[config.mk]
export PLATFORM = ihp-sg13g2
export DESIGN_NAME = key_sw_reader
export DESIGN_NICKNAME = d
export VERILOG_FILES = /design/src/rtl/key_sw_reader_pkg.sv /design/src/rtl/key_sw_reader_debounce_cell.sv /design/src/rtl/key_sw_reader.sv
export SDC_FILE = /design/constraint.sdc
export NUM_CORES = 1
export LEC_CHECK = 0
export ABC_AREA = 1
export BUFFER_PORTS_ARGS = -buffer_cell sg13g2_buf_2
export CAP_MARGIN = 15
export CELL_PAD_IN_SITES_DETAIL_PLACEMENT = 0
export CELL_PAD_IN_SITES_GLOBAL_PLACEMENT = 2
export CORE_ASPECT_RATIO = 1.5
export CORE_MARGIN = 25
export CORE_UTILIZATION = 45
export DETAILED_ROUTE_END_ITERATION = 16
export GPL_TIMING_DRIVEN = 0
export PLACE_DENSITY = 0.87
export SLEW_MARGIN = 15
export SYNTH_ARGS = -nofsm -noshare
export SYNTH_HDL_FRONTEND = slang
export SYNTH_SLANG_ARGS = --single-unit
export TNS_END_PERCENT = 50
[constraint.sdc]
create_clock -name CLOCK_50 -period 2.7 [get_ports CLOCK_50]
set_input_delay 0.54 -clock CLOCK_50 [delete_from_list [all_inputs] [get_ports CLOCK_50]]
set_output_delay 0.54 -clock CLOCK_50 [all_outputs]
set_load 0.03 [all_outputs]
[src/rtl/key_sw_reader_pkg.sv]
// Shared board constants for the DE0-Nano key/switch input path.
package key_sw_reader_pkg;

  localparam int CONST_50M = 32'd50000000;

  function automatic int ms_to_cycles(input int ms);
    return (CONST_50M / 32'd1000) * ms;
  endfunction

  localparam int DEBOUNCE_20MS = ms_to_cycles(32'd20);
  localparam int DEBOUNCE_SIM  = 32'd8;

endpackage

[src/rtl/key_sw_reader_debounce_cell.sv]
// One input bit: synchroniser chain, debounce counter, accepted level and
// registered rise/fall pulses aligned with the level change.
module debounce_cell
  import key_sw_reader_pkg::*;
#(
  parameter int SYNC_STAGES     = 2,
  parameter int DEBOUNCE_CYCLES = DEBOUNCE_SIM
) (
  input  logic clk_i,
  input  logic rst_ni,
  input  logic raw_i,
  output logic level_o,
  output logic rise_o,
  output logic fall_o
);

  localparam int CNT_W = $clog2(DEBOUNCE_CYCLES);
  localparam logic [CNT_W-1:0] CNT_LAST = CNT_W'(DEBOUNCE_CYCLES - 1);

  logic [SYNC_STAGES-1:0] sync_q, sync_d;
  logic [CNT_W-1:0]       cnt_q, cnt_d;
  logic                   state_q, state_d;
  logic                   rise_q, rise_d;
  logic                   fall_q, fall_d;
  logic                   synced_s;

  assign synced_s = sync_q[SYNC_STAGES-1];

  always_comb begin
    sync_d  = {sync_q[SYNC_STAGES-2:0], raw_i};
    cnt_d   = cnt_q;
    state_d = state_q;
    rise_d  = 1'b0;
    fall_d  = 1'b0;
    if (synced_s == state_q) begin
      cnt_d = '0;
    end else if (cnt_q == CNT_LAST) begin
      // Pulses are computed here so they appear together with the new level.
      state_d = synced_s;
      cnt_d   = '0;
      rise_d  = synced_s;
      fall_d  = ~synced_s;
    end else begin
      cnt_d = cnt_q + CNT_W'(1);
    end
  end

  always_ff @(posedge clk_i or negedge rst_ni) begin
    if (!rst_ni) begin
      sync_q  <= '0;
      cnt_q   <= '0;
      state_q <= 1'b0;
      rise_q  <= 1'b0;
      fall_q  <= 1'b0;
    end else begin
      sync_q  <= sync_d;
      cnt_q   <= cnt_d;
      state_q <= state_d;
      rise_q  <= rise_d;
      fall_q  <= fall_d;
    end
  end

  assign level_o = state_q;
  assign rise_o  = rise_q;
  assign fall_o  = fall_q;

endmodule

[src/rtl/key_sw_reader.sv]
// Debounced pushbutton and DIP-switch reader: clean levels, edge pulses and
// a wrapping press counter for the display/pattern logic.
module key_sw_reader
  import key_sw_reader_pkg::*;
#(
  parameter int DEBOUNCE_CYCLES = DEBOUNCE_20MS,
  parameter int SYNC_STAGES     = 2,
  parameter int N_SW            = 4,
  parameter int PRESS_CNT_W     = 8
) (
  input  logic                   CLOCK_50,
  input  logic                   KEY,
  input  logic                   KEY_IN,
  input  logic [N_SW-1:0]        SW,
  output logic                   key_level,
  output logic                   key_press,
  output logic                   key_release,
  output logic [N_SW-1:0]        sw_state,
  output logic                   sw_changed,
  output logic [PRESS_CNT_W-1:0] press_count
);

  logic [N_SW:0]            raw_s, level_s, rise_s, fall_s;
  logic [PRESS_CNT_W-1:0]   press_count_q, press_count_d;

  // Button is inverted ahead of its chain, so a chain reset to 0 means "released".
  assign raw_s = {SW, ~KEY_IN};

  for (genvar i = 0; i <= N_SW; i++) begin : g_cell
    debounce_cell #(
      .SYNC_STAGES    (SYNC_STAGES),
      .DEBOUNCE_CYCLES(DEBOUNCE_CYCLES)
    ) u_cell (
      .clk_i  (CLOCK_50),
      .rst_ni (KEY),
      .raw_i  (raw_s[i]),
      .level_o(level_s[i]),
      .rise_o (rise_s[i]),
      .fall_o (fall_s[i])
    );
  end

  assign key_level   = level_s[0];
  assign key_press   = rise_s[0];
  assign key_release = fall_s[0];
  assign sw_state    = level_s[N_SW:1];
  assign sw_changed  = |(rise_s[N_SW:1] | fall_s[N_SW:1]);

  always_comb begin
    if (key_press) begin
      press_count_d = press_count_q + PRESS_CNT_W'(1);
    end else begin
      press_count_d = press_count_q;
    end
  end

  always_ff @(posedge CLOCK_50 or negedge KEY) begin
    if (!KEY) begin
      press_count_q <= '0;
    end else begin
      press_count_q <= press_count_d;
    end
  end

  assign press_count = press_count_q;

endmodule

# ---- Word-level counts from Yosys, hierarchy flattened
# Index checks and enable logic that the tools add are counted.
dict set report word_totals {
  reg_bits 133
  out_inout_bits 16
  elab_cells 90
}
dict set report classes {
  n_addsub 6
  n_eq_ne 10
  muxes 30
  bitwise 12
  reduce_logical 6
}
# operator n
set ops {}
lappend ops {{20-bit 2-to-1 mux} 10}
lappend ops {{20-bit by 1-bit adder with 20-bit output (second input constant)} 5}
lappend ops {{20-bit equality test (second input constant)} 5}
lappend ops {{1-bit 2-to-1 mux} 20}
lappend ops {{1-bit inverter} 11}
lappend ops {{2-bit AND reduction} 5}
lappend ops {{8-bit by 1-bit adder with 8-bit output (second input constant)} 1}
lappend ops {{1-bit equality test} 5}
lappend ops {{4-bit OR} 1}
lappend ops {{4-bit OR reduction} 1}

# ---- Logic depth before layout (Yosys ltp)
# Gate-level depths: netlist of the first run.
dict set report depth {
  word_depth 3
  depth_mapped 15
  ltp_nobuf 15
}

# ---- Modules after synthesis
# Synthesis of the first run repeated with hierarchy kept, for this count alone.
dict set report unflattened {
  cells_unflattened 621
  hier_area_um2 10634.2
}
# module n_inst cells_per_inst area_per_inst_um2 seq_area_each_um2
set by_module_without_submodules {}
lappend by_module_without_submodules {debounce_cell 5 118 1999.5 1224.7}
lappend by_module_without_submodules {key_sw_reader 1 31 636.9 391.9}

# ---- Worst setup path after synthesis of the first run
# OpenSTA, ideal clock, no wires.
dict set report synth_path {
  kind {register -> register}
  start {register g_cell[1].u_cell.cnt_q[2]}
  end {register g_cell[1].u_cell.cnt_q[19]}
  arrival_time_ns 1.459
  setup_slack_ns 1.122
  stages_incl_launch_ff 12
  path_buffers 0
  cell_sequence {dfrbpq_1 inv_8 nor3_2 nand4_1 nor3_2 nand3_1 nor3_2 nand3_1 nor3_2 nand2_2 nand2b_2 nor2b_2}
}
dict set report synth_between {
  elab_chain_cells 3
  word_cells_on_any_way 4
  cone_classes {add/sub (1); eq/ne (1); mux (2)}
}
# element line_no
set synth_rtl {}
lappend synth_rtl {{start, declared} key_sw_reader_debounce_cell.sv:21} ;# logic [CNT_W-1:0] cnt_q, cnt_d;
lappend synth_rtl {{start signal, assigned} key_sw_reader_debounce_cell.sv:57} ;# cnt_q <= cnt_d;
lappend synth_rtl {{20-bit by 1-bit adder with 20-bit output or 20-bit equality test (tied branches)} {key_sw_reader_debounce_cell.sv:44, key_sw_reader_debounce_cell.sv:37}}
lappend synth_rtl {{20-bit 2-to-1 mux (*)} key_sw_reader_debounce_cell.sv:37} ;# end else if (cnt_q == CNT_LAST) begin
lappend synth_rtl {{20-bit 2-to-1 mux (*)} key_sw_reader_debounce_cell.sv:35} ;# if (synced_s == state_q) begin
lappend synth_rtl {{named net g_cell[1].u_cell.cnt_d[19]} key_sw_reader_debounce_cell.sv:21}
# The timed path passes the listed nets; every way through them passes the cells marked *.
# A chain may end at the register's enable or synchronous reset.

# ---- Final worst setup path of the first run
# Ends and elaborated chain as after synthesis.

==> results, run 1 <==
- The largest total area in the synthesized netlist belongs to sg13g2_dfrbpq_1.
- IR analysis of the VDD net gives a maximum drop of 0.00962 V.
- For this run, design rule violations remaining after detail routing come to 0.
- The maximum net fanout on the critical path is 4.
- After routing the design area is 12500 µm².
- The final layout net count is 724.
- The number of global-route vias before repair is 4352.
- The total number of yosys warnings is 1.
- The Metal2 routed wirelength after detailed routing is a little under 10 mm.
- In the synthesized netlist, the cells that appear most often are 133 x sg13g2_dfrbpq_1, 133 x sg13g2_nor2_1, 85 x sg13g2_inv_1, 84 x sg13g2_nor3_1, 43 x sg13g2_nand2_1.
- The clock latency at the later pin of the worst-skew pair is 0.37 ns.
- The wire length on Metal3 is 6.02 mm.
- In the post-route analysis, the smallest setup slack over all paths is 0.819 ns.
- The global placement routability congestion is 0.472.
- After detailed placement, the total cell area comes to 11000 µm².
- Entering global routing, the biggest net connects 17 pins.
- The endpoint type of the worst setup path is a flip-flop.
- STA puts the critical path data required time at 2.94 ns.
- The clock tree synthesis step divided the H-tree into 5 levels.
- The pre-antenna-repair detailed-routing pass consisted of 4 iterations.
- The wire length per cell is approximately 22 µm.
- Timing analysis after detailed placement gives a worst setup slack of 0.825 ns.
- The critical path's most frequent cell is sg13g2_nor3_2.
- The area fraction of the dominant cell type after synthesis is 61.4%.
- In the detailed route, the total length drawn on Metal4 is approximately 100 µm.
- The synthesized netlist contains 25 unique library cells.
- The checks that failed: fanout limit.
- The arrival time reported for the critical path endpoint is between 2 and 2.5 ns.
- The critical path in this run is classified as reg -> reg.
- The max-slew violation count came to 0.
- The share of post-route cells with drive strength above 1 is 16.4%.
- The routed design has around 16 mm of wire.
- Summed over all nets, the half-perimeter wirelength after detailed placement is 11.8 mm.
- Summing the sequential cell areas from Yosys gives just over 60% of the chip area.
- The post-synth design cell area is roughly 11000 µm².
- The flow inserted 0 tap cells.
- The final period demand of the worst path is approximately 1.9 ns.
- The number of instances in the synthesized netlist is 617.
- The count of buffers from port buffering is 22.
- The routed layout has 4176 vias.
- Summed over all layers, the global routing overflow is 0.
- The buffer type at the clock tree root is sg13g2_buf_8.
- The worst setup path is launched from a flip-flop.
- The static leakage is around 730 nW.
- The clock passes through at most 3 buffers.
- The first global-routing pass estimated ~26 mm of wire.
- At the pin with the least slew margin, the transition time is around 0.27 ns.
- The worst slack on hold paths is 0.192 ns.
- The clock tree from TritonCTS is done.
- The number of endpoints with negative hold slack in the final report was 0.
- The die outline height is 238 µm.
- The worst hold path belongs to the class reg -> reg.
- The hold buffer count at CTS is 0.
- The slowest library cell on the worst path is sg13g2_dfrbpq_1.
- The number of nets with antenna violations after detailed routing is 0.
- The most instantiated flip-flop cell in the synthesis netlist is sg13g2_dfrbpq_1.
- Clock tree synthesis found a total of ~130 sinks.
- Derived from the worst setup path, the maximum achievable clock frequency is 532 MHz.
- In the routed layout, each cell is associated on average with a via count of 5.80.
- Setup repair after global routing left no endpoint under its margin.
- Pin placement for this block handled 23 I/O pins.
- The worst pin sits at a relative slew slack of 89.3%.
- The sum of negative setup slack is 0 ns.
- The post-cts repair resize count is 0.
- The clock input transition at the sequential cells of the worst setup and hold paths is 0.02 ns.
- The end-of-flow core utilization is 54.3%.
- The number of buffers and inverters on the critical path is 1.
- The number of max-fanout violations in the final report is 1.
- The cell family contributing the most delay on the critical path is simple AND/OR/NAND/NOR gates.
- The final critical-path share of the clock period is 69.7%.
- The total track usage is approximately 5.3%.
- For this block, the initial DRC count from the detailed router was 174.
- The floorplan die area is between 40000 and 50000 µm².
- For this configuration, the core starts out at a cell density of 45.9%.
- In this run the standard cell core region covers 23100 µm².
- Counting every net in the synthesized netlist gives 624.
- Yosys attributes the largest share of cell area to sg13g2_dfrbpq_1 61%, sg13g2_nor2_1 9.1%, sg13g2_nor3_1 7.2%, sg13g2_inv_1 4.4%, sg13g2_nand2_1 2.9%.
- Setup violations remaining at the end of the flow were counted as 0.
- The area growth from synthesis to layout is 18.2%.
- Across the run, the number of max-cap violations was 0.
- After clock tree synthesis, the setup repair step added 0 buffers.
- The final setup skew is 0.0130 ns.
- The die width is between 150 and 200 µm.
- The number of fill cells in the layout is 1283.
- Averaged over all synthesized cells, the footprint is 17.2 µm².
- The number of clock buffers added by TritonCTS is 49.
- The signal on the critical path passes through inv_8 > nor3_2 > nand4_1 > nor3_2 > nand3_1 > nor3_2 > nand3_1 > nor3_2 > nand2_2 > nand2b_2 > nor2b_2.
- The power per cell area is 417 nW/µm².
- The flow ran to the end, but the final reports show violations.
- Counting flops and latches in the post-synthesis netlist gives around 130.
- The site row count is roughly 50.
- The number of antenna diodes in the final layout is 0.
- The initial antenna violation count is 0.
- The delay of the slowest cell on the worst path is 0.24 ns.
==> worst paths after layout <==
kind                                            startpoint                         end  slack, ns  depth (start not counted)
worst max register to register   g_cell[1].u_cell.cnt_q[2]  g_cell[1].u_cell.cnt_q[19]       0.82                         11
worst max-delay path             g_cell[1].u_cell.cnt_q[2]  g_cell[1].u_cell.cnt_q[19]       0.82                         11
min in group asynchronous                              KEY   g_cell[1].u_cell.cnt_q[9]       0.71                          3
max in group asynchronous                              KEY  g_cell[3].u_cell.cnt_q[17]       1.39                          5
worst min register to register  g_cell[2].u_cell.sync_q[0]  g_cell[2].u_cell.sync_q[1]       0.19                          0
worst min-delay path            g_cell[2].u_cell.sync_q[0]  g_cell[2].u_cell.sync_q[1]       0.19                          0
==> state kept, by name, indices dropped and copies added, names as in the netlist <==
name / count
g_cell.u_cell.cnt_q: 100
g_cell.u_cell.level_o: 5
g_cell.u_cell.fall_o: 5
press_count: 8
g_cell.u_cell.sync_q: 10
g_cell.u_cell.rise_o: 5
==> metal layers <==
metal   vias to the layer above  track usage (%)  share of wire (%)
Metal1                     2311                -                  -
Metal2                     1836             14.8                 61
Metal3                       29             7.31                 38
Metal4                        0                0               0.64
Metal5                        -                0                  0
==> cells by family after synthesis <==
logic type,count (synthesis),share of synthesized area [%]
and+or+nand+nor,364,30.7
xor gates and xnor gates,13,1.78
DFF,133,61.4
buffers and inverters,95,5.14
AOI/OAI and AO/OA,12,1.03
==> placed cells by master, fill, tap and decap left out <==
cell type / netlist / layout
sg13g2_a21oi_1: 7 / 7
sg13g2_and2_1: 3 / 3
sg13g2_and3_1: 5 / 5
sg13g2_buf_1: 9 / 36
sg13g2_buf_16: 0 / 16
sg13g2_buf_2: 0 / 22
sg13g2_buf_8: 0 / 33
sg13g2_dfrbpq_1: 133 / 133
sg13g2_inv_1: 85 / 90
sg13g2_inv_8: 1 / 1
sg13g2_nand2_1: 43 / 43
sg13g2_nand2_2: 15 / 15
sg13g2_nand2b_2: 2 / 2
sg13g2_nand3_1: 12 / 12
sg13g2_nand3b_1: 1 / 1
sg13g2_nand4_1: 11 / 11
sg13g2_nor2_1: 133 / 133
sg13g2_nor2_2: 3 / 3
sg13g2_nor2b_1: 11 / 11
sg13g2_nor2b_2: 10 / 10
sg13g2_nor3_1: 84 / 84
sg13g2_nor3_2: 15 / 15
sg13g2_nor4_1: 14 / 14
sg13g2_nor4_2: 1 / 1
sg13g2_o21ai_1: 5 / 5
sg13g2_or4_1: 1 / 1
sg13g2_xnor2_1: 9 / 9
sg13g2_xor2_1: 4 / 4
==> final cells by class <==
class                           instances  area, µm²  share of cell area, %
Sequential cell                       133       6520                   51.9
Clock buffer                           49       1500                   12.0
Timing Repair Buffer                   49        396                   3.15
Buffer                                  9       65.3                  0.521
Multi-Input combinational cell        389       3550                   28.3
Clock inverter                          5       27.2                  0.217
Inverter                               86        481                   3.83
==> stage by stage <==
stage	std cells	total power [mW]
after floorplan	617	2.74
after global placement	639	2.79
after detailed placement	666	2.79
after CTS	720	5.26
after global routing	720	5.37
final	720	5.23
==> power by group <==
part,internal [mW],switching [mW]
Clock,1.76,0.700
Combinational,0.0193,0.0535
Sequential,2.69,0.00882
Total,4.46,0.763
Power figures use the tool's default switching activity.
==> run 2, diff against run 1 <==
--- a/config.mk
+++ b/config.mk
@@ -12,10 +12,10 @@
 export CELL_PAD_IN_SITES_GLOBAL_PLACEMENT = 2
 export CORE_ASPECT_RATIO = 1.5
 export CORE_MARGIN = 25
-export CORE_UTILIZATION = 45
+export CORE_UTILIZATION = 42
 export DETAILED_ROUTE_END_ITERATION = 16
 export GPL_TIMING_DRIVEN = 0
-export PLACE_DENSITY = 0.87
+export PLACE_DENSITY = 0.82
 export SLEW_MARGIN = 15
 export SYNTH_ARGS = -nofsm -noshare
 export SYNTH_HDL_FRONTEND = slang
==> constraint.sdc (replaced) <==
create_clock -name CLOCK_50 -period 1.8 [get_ports CLOCK_50]
set_input_delay 0.36 -clock CLOCK_50 [delete_from_list [all_inputs] [get_ports CLOCK_50]]
set_output_delay 0.36 -clock CLOCK_50 [all_outputs]
set_load 0.03 [all_outputs]
==> run 2 against run 1 <==
  * The run still ends with fanout limit unresolved
  * Fmax grew 9.7%
  * Global-route usage is 0.13 points higher
  * Clock-buffer cell count unchanged
  * Sequential cell count is the same
  * Clock power is 50% higher
  * Setup slack got worse by 0.73 ns
  * Non-clock buffer count up 89
  * Sequential power is 50% higher
  * Power up 50%
  * Sequential share of layout area down 2.8 points
  * Critical path depth rose by 4
  * Critical endpoint is now g_cell[4].u_cell.cnt_q[17]
  * Largest cell class unchanged
==> results, run 2 (same netlist as run 1, synthesis figures left out) <==
- The run finished, with violations left.
- The final reports fail on fanout limit.
- The sink count of the clock tree is 133.
- Setup violations remaining at the end of the flow were counted as 0.
- The repair_antennas step left the layout with diodes totalling 0.
- The number of buffer and inverter stages on the critical path is 2.
- The via-per-instance ratio is 5.70.
- Cells fill ~53% of the core in the end.
- For flop-to-flop paths, the worst setup slack is around 0.084 ns.
- The detailed-route wire length is 17.2 mm.
- Setup repair after global routing could not meet its margin everywhere.
- The overflow left after global routing is 0.
- STA puts the critical path data required time at about 2.1 ns.
- After detailed routing, the number of remaining DRC violations is 0.
- The number of H-tree levels is 5.
- The clock reaches the later pin of the worst-skew pair after 0.37 ns.
- The wire length on Metal3 is about 6.4 mm.
- The number of nets with antenna violations after detailed routing is 0.
- From synthesis to final layout, the design area changed by 25.1%.
- The worst register-to-register path begins at g_cell[4].u_cell.cnt_q[0].
- The effective utilization at floorplan is 42.6%.
- Walking the worst path, the cells encountered are nand2_2 > nor2b_2 > nand2_2 > nor2b_2 > nand2_2 > nor2b_2 > nand2_2 > nor3_2 > nand3_1 > buf_2 > nor4_2 > nand3_1 > buf_1 > nand2_1 > nor2_1.
- For this design, the slowest cell found on the critical path is sg13g2_dfrbpq_2.
- The site row count is 51.
- The number of endpoints with negative hold slack in the final report was 0.
- The number of global-route vias before repair was 4606.
- The total instance count after detailed placement is 666.
- The worst setup path endpoint is g_cell[4].u_cell.cnt_q[17].
- TritonCTS built the clock tree.
- Across the VDD grid, the largest voltage drop is 0.0138 V.
- The routed wire length on Metal4 is 243 µm.
- Of the available clock period, the critical path in the final layout requires 95.3%.
- The via count is 4613.
- The total area of multi-input combinational cells is about 3600 µm².
- The critical register-to-register path endpoint is g_cell[4].u_cell.cnt_q[17].
- STA classifies the critical path startpoint as a flip-flop.
- The count of buffers from port buffering is 22.
- After layout, the minimum clock period comes to approximately 1.7 ns.
- Power spread over the standard cell area amounts to between 500 and 600 nW/µm².
- Entering global routing, the biggest net connects 17 pins.
- The count of cells in the finished layout, fillers not included, comes to 809.
- The first global-routing pass estimated 27.9 mm of wire.
- The initial antenna violation count was 0.
- For the pin with the worst max-slew slack, the measured transition is 0.250 ns.
- The hold buffer count at CTS is 0.
- In the final layout, the share of cells above drive strength 1 is 18.4%.
- The first TritonRoute pass finished after 4 iterations.
- The most common cell after layout, fill and taps aside is sg13g2_nor2_1.
- In this design, the largest share of critical-path delay is due to simple AND/OR/NAND/NOR gates.
- Detailed placement finished with a half-perimeter wire length of 11.7 mm.
- The number of max-fanout violations in the final report is 1.
- Tracing the worst setup path back leads to its startpoint at g_cell[4].u_cell.cnt_q[0].
- Among the stages of the critical path, the cell type that occurs most often is sg13g2_nand2_2.
- The clock passes through at most 3 buffers.
- The total power of the final layout is between 7 and 8 mW.
- The number of cells on the worst reg-to-reg path is 15.
- Headroom to the max-slew limit came out at 90.0%.
- The Metal2 routed wirelength after detailed routing is between 10 and 15 mm.
- The core region is 24900 µm².
- The clock arrives with 0.00961 ns of skew.
- The analysis attributes to cell leakage a power of 808 nW.
- Based on the critical path, the design can be clocked at up to 583 MHz.
- The maximum net fanout on the critical path is 3.
- For this block, the initial DRC count from the detailed router was 230.
- The clock input transition at the sequential cells of the worst setup and hold paths is 0.02 ns.
- Measured along the y axis, the die boundary spans 245 µm.
- The delay of the slowest cell on the worst path is 0.19 ns.
- TritonCTS created 49 clock buffers.
- In this run the number of cells on the critical path is 15.
- The startpoint-to-endpoint class of the critical path is reg -> reg.
- Max-cap violations in this run came to 0.
- The largest register by flop count is g_cell.u_cell.cnt_q.
- The endpoint type of the worst setup path is a flip-flop.
- In the final layout, flip-flops and latches occupy 6530 µm².
- 23 I/O pins were placed.
- The design received a total of 0 well taps at floorplan.
- The number of fill cells in the layout is 1373.
- The global placement routability congestion is 0.455.
- In the layout the commonest cells are 127 x sg13g2_nor2_1, 123 x sg13g2_dfrbpq_1, 119 x sg13g2_buf_1.
- Dividing the detail-routed wire length by the instance count gives 21.3 µm.
- The register with the most flip-flops in the layout has 100 of them.
- The max-slew violation count came to 0.
- The die covers 44000 µm².
- The worst hold-check path type is in -> reg.
- The die width is 180 µm.
- Clock tree synthesis selected as its root buffer the cell sg13g2_buf_8.
- At the worst endpoint, the arrival time is 1.97 ns.
- For this run, the post-layout net count is 813.
- The total track usage is 5.47%.
[run 2: cell types whose count changed in the layout (fill, tap and decap cells not counted), moves of 5 or more]
cell | before | now
sg13g2_buf_1 | 36 | 119
sg13g2_dfrbpq_1 | 133 | 123
sg13g2_dfrbpq_2 | 0 | 10
sg13g2_nor2_1 | 133 | 127
sg13g2_nor2_2 | 3 | 9
sg13g2_buf_2 | 22 | 27
sg13g2_nand2_1 | 43 | 38
sg13g2_nand2_2 | 15 | 20
[run 2: worst min-delay path by stage]
stage,start,to,cells past startpoint
2_1_floorplan,g_cell[0].u_cell.sync_q[0],g_cell[0].u_cell.sync_q[1],0
3_3_place_gp,g_cell[1].u_cell.sync_q[0],g_cell[1].u_cell.sync_q[1],0
3_5_place_dp,g_cell[3].u_cell.sync_q[0],g_cell[3].u_cell.sync_q[1],0
4_1_cts,SW[2],g_cell[3].u_cell.sync_q[0],1
5_1_grt,SW[1],g_cell[2].u_cell.sync_q[0],1
6_report,SW[1],g_cell[2].u_cell.sync_q[0],1
[run 2: cell type report]
cell class	count	share of cell area, %
flip-flops and latches	133	49.2
clock inverters	5	0.205
inverters	86	3.63
clock buffers	49	11.3
multi-input cells	389	27.2
plain buffers	9	0.492
repair buffers	138	7.96
[run 2: worst reg2reg max path, stage delays in order, from the launching register on]
cell and delay [ns]:
sg13g2_dfrbpq_2 0.19, sg13g2_nand2_2 0.05, sg13g2_nor2b_2 0.07, sg13g2_nand2_2 0.06, sg13g2_nor2b_2 0.09, sg13g2_nand2_2 0.09, sg13g2_nor2b_2 0.09, sg13g2_nand2_2 0.09
sg13g2_nor3_2 0.12, sg13g2_nand3_1 0.15, sg13g2_buf_2 0.12, sg13g2_nor4_2 0.16, sg13g2_nand3_1 0.15, sg13g2_buf_1 0.10, sg13g2_nand2_1 0.03, sg13g2_nor2_1 0.03
[run 2: per-layer routing]
| metal | vias up | global-route usage [%] | share of wire (%) |
|---|---|---|---|
| Metal3 | 49 | 7.55 | 37 |
| Metal4 | 0 | 0 | 1.4 |
| Metal2 | 2075 | 15.2 | 62 |
| Metal5 | - | 0 | 0 |
| Metal1 | 2489 | - | - |
[run 2: power breakdown]
group	switching (mW)	internal, mW	total, mW
Sequential	0.0131	4.04	4.05
Combinational	0.0837	0.0315	0.115
Clock	1.06	2.64	3.70
Total	1.16	6.71	7.86
[run 2: stage by stage]
stage | area, µm² | TNS [ns] | hold slack (ns) | setup WS, ns
after floorplan | 10600 | 0 | 0.184 | 0.222
after global placement | 10800 | -50.78 | 0.188 | -0.427
after detailed placement | 11000 | -0.303 | 0.187 | -0.0710
after CTS | 12700 | -0.00589 | 0.0635 | -0.00311
after global routing | 13300 | -0.839 | 0.0440 | -0.0775
final | 13300 | 0 | 0.0826 | 0.0844
[run 2: what timing repair did]
item	4_1_cts	5_1_grt
setup buffers	27	67
pin swaps	12	43
resized for setup	0	27
setup endpoints to repair	10	26
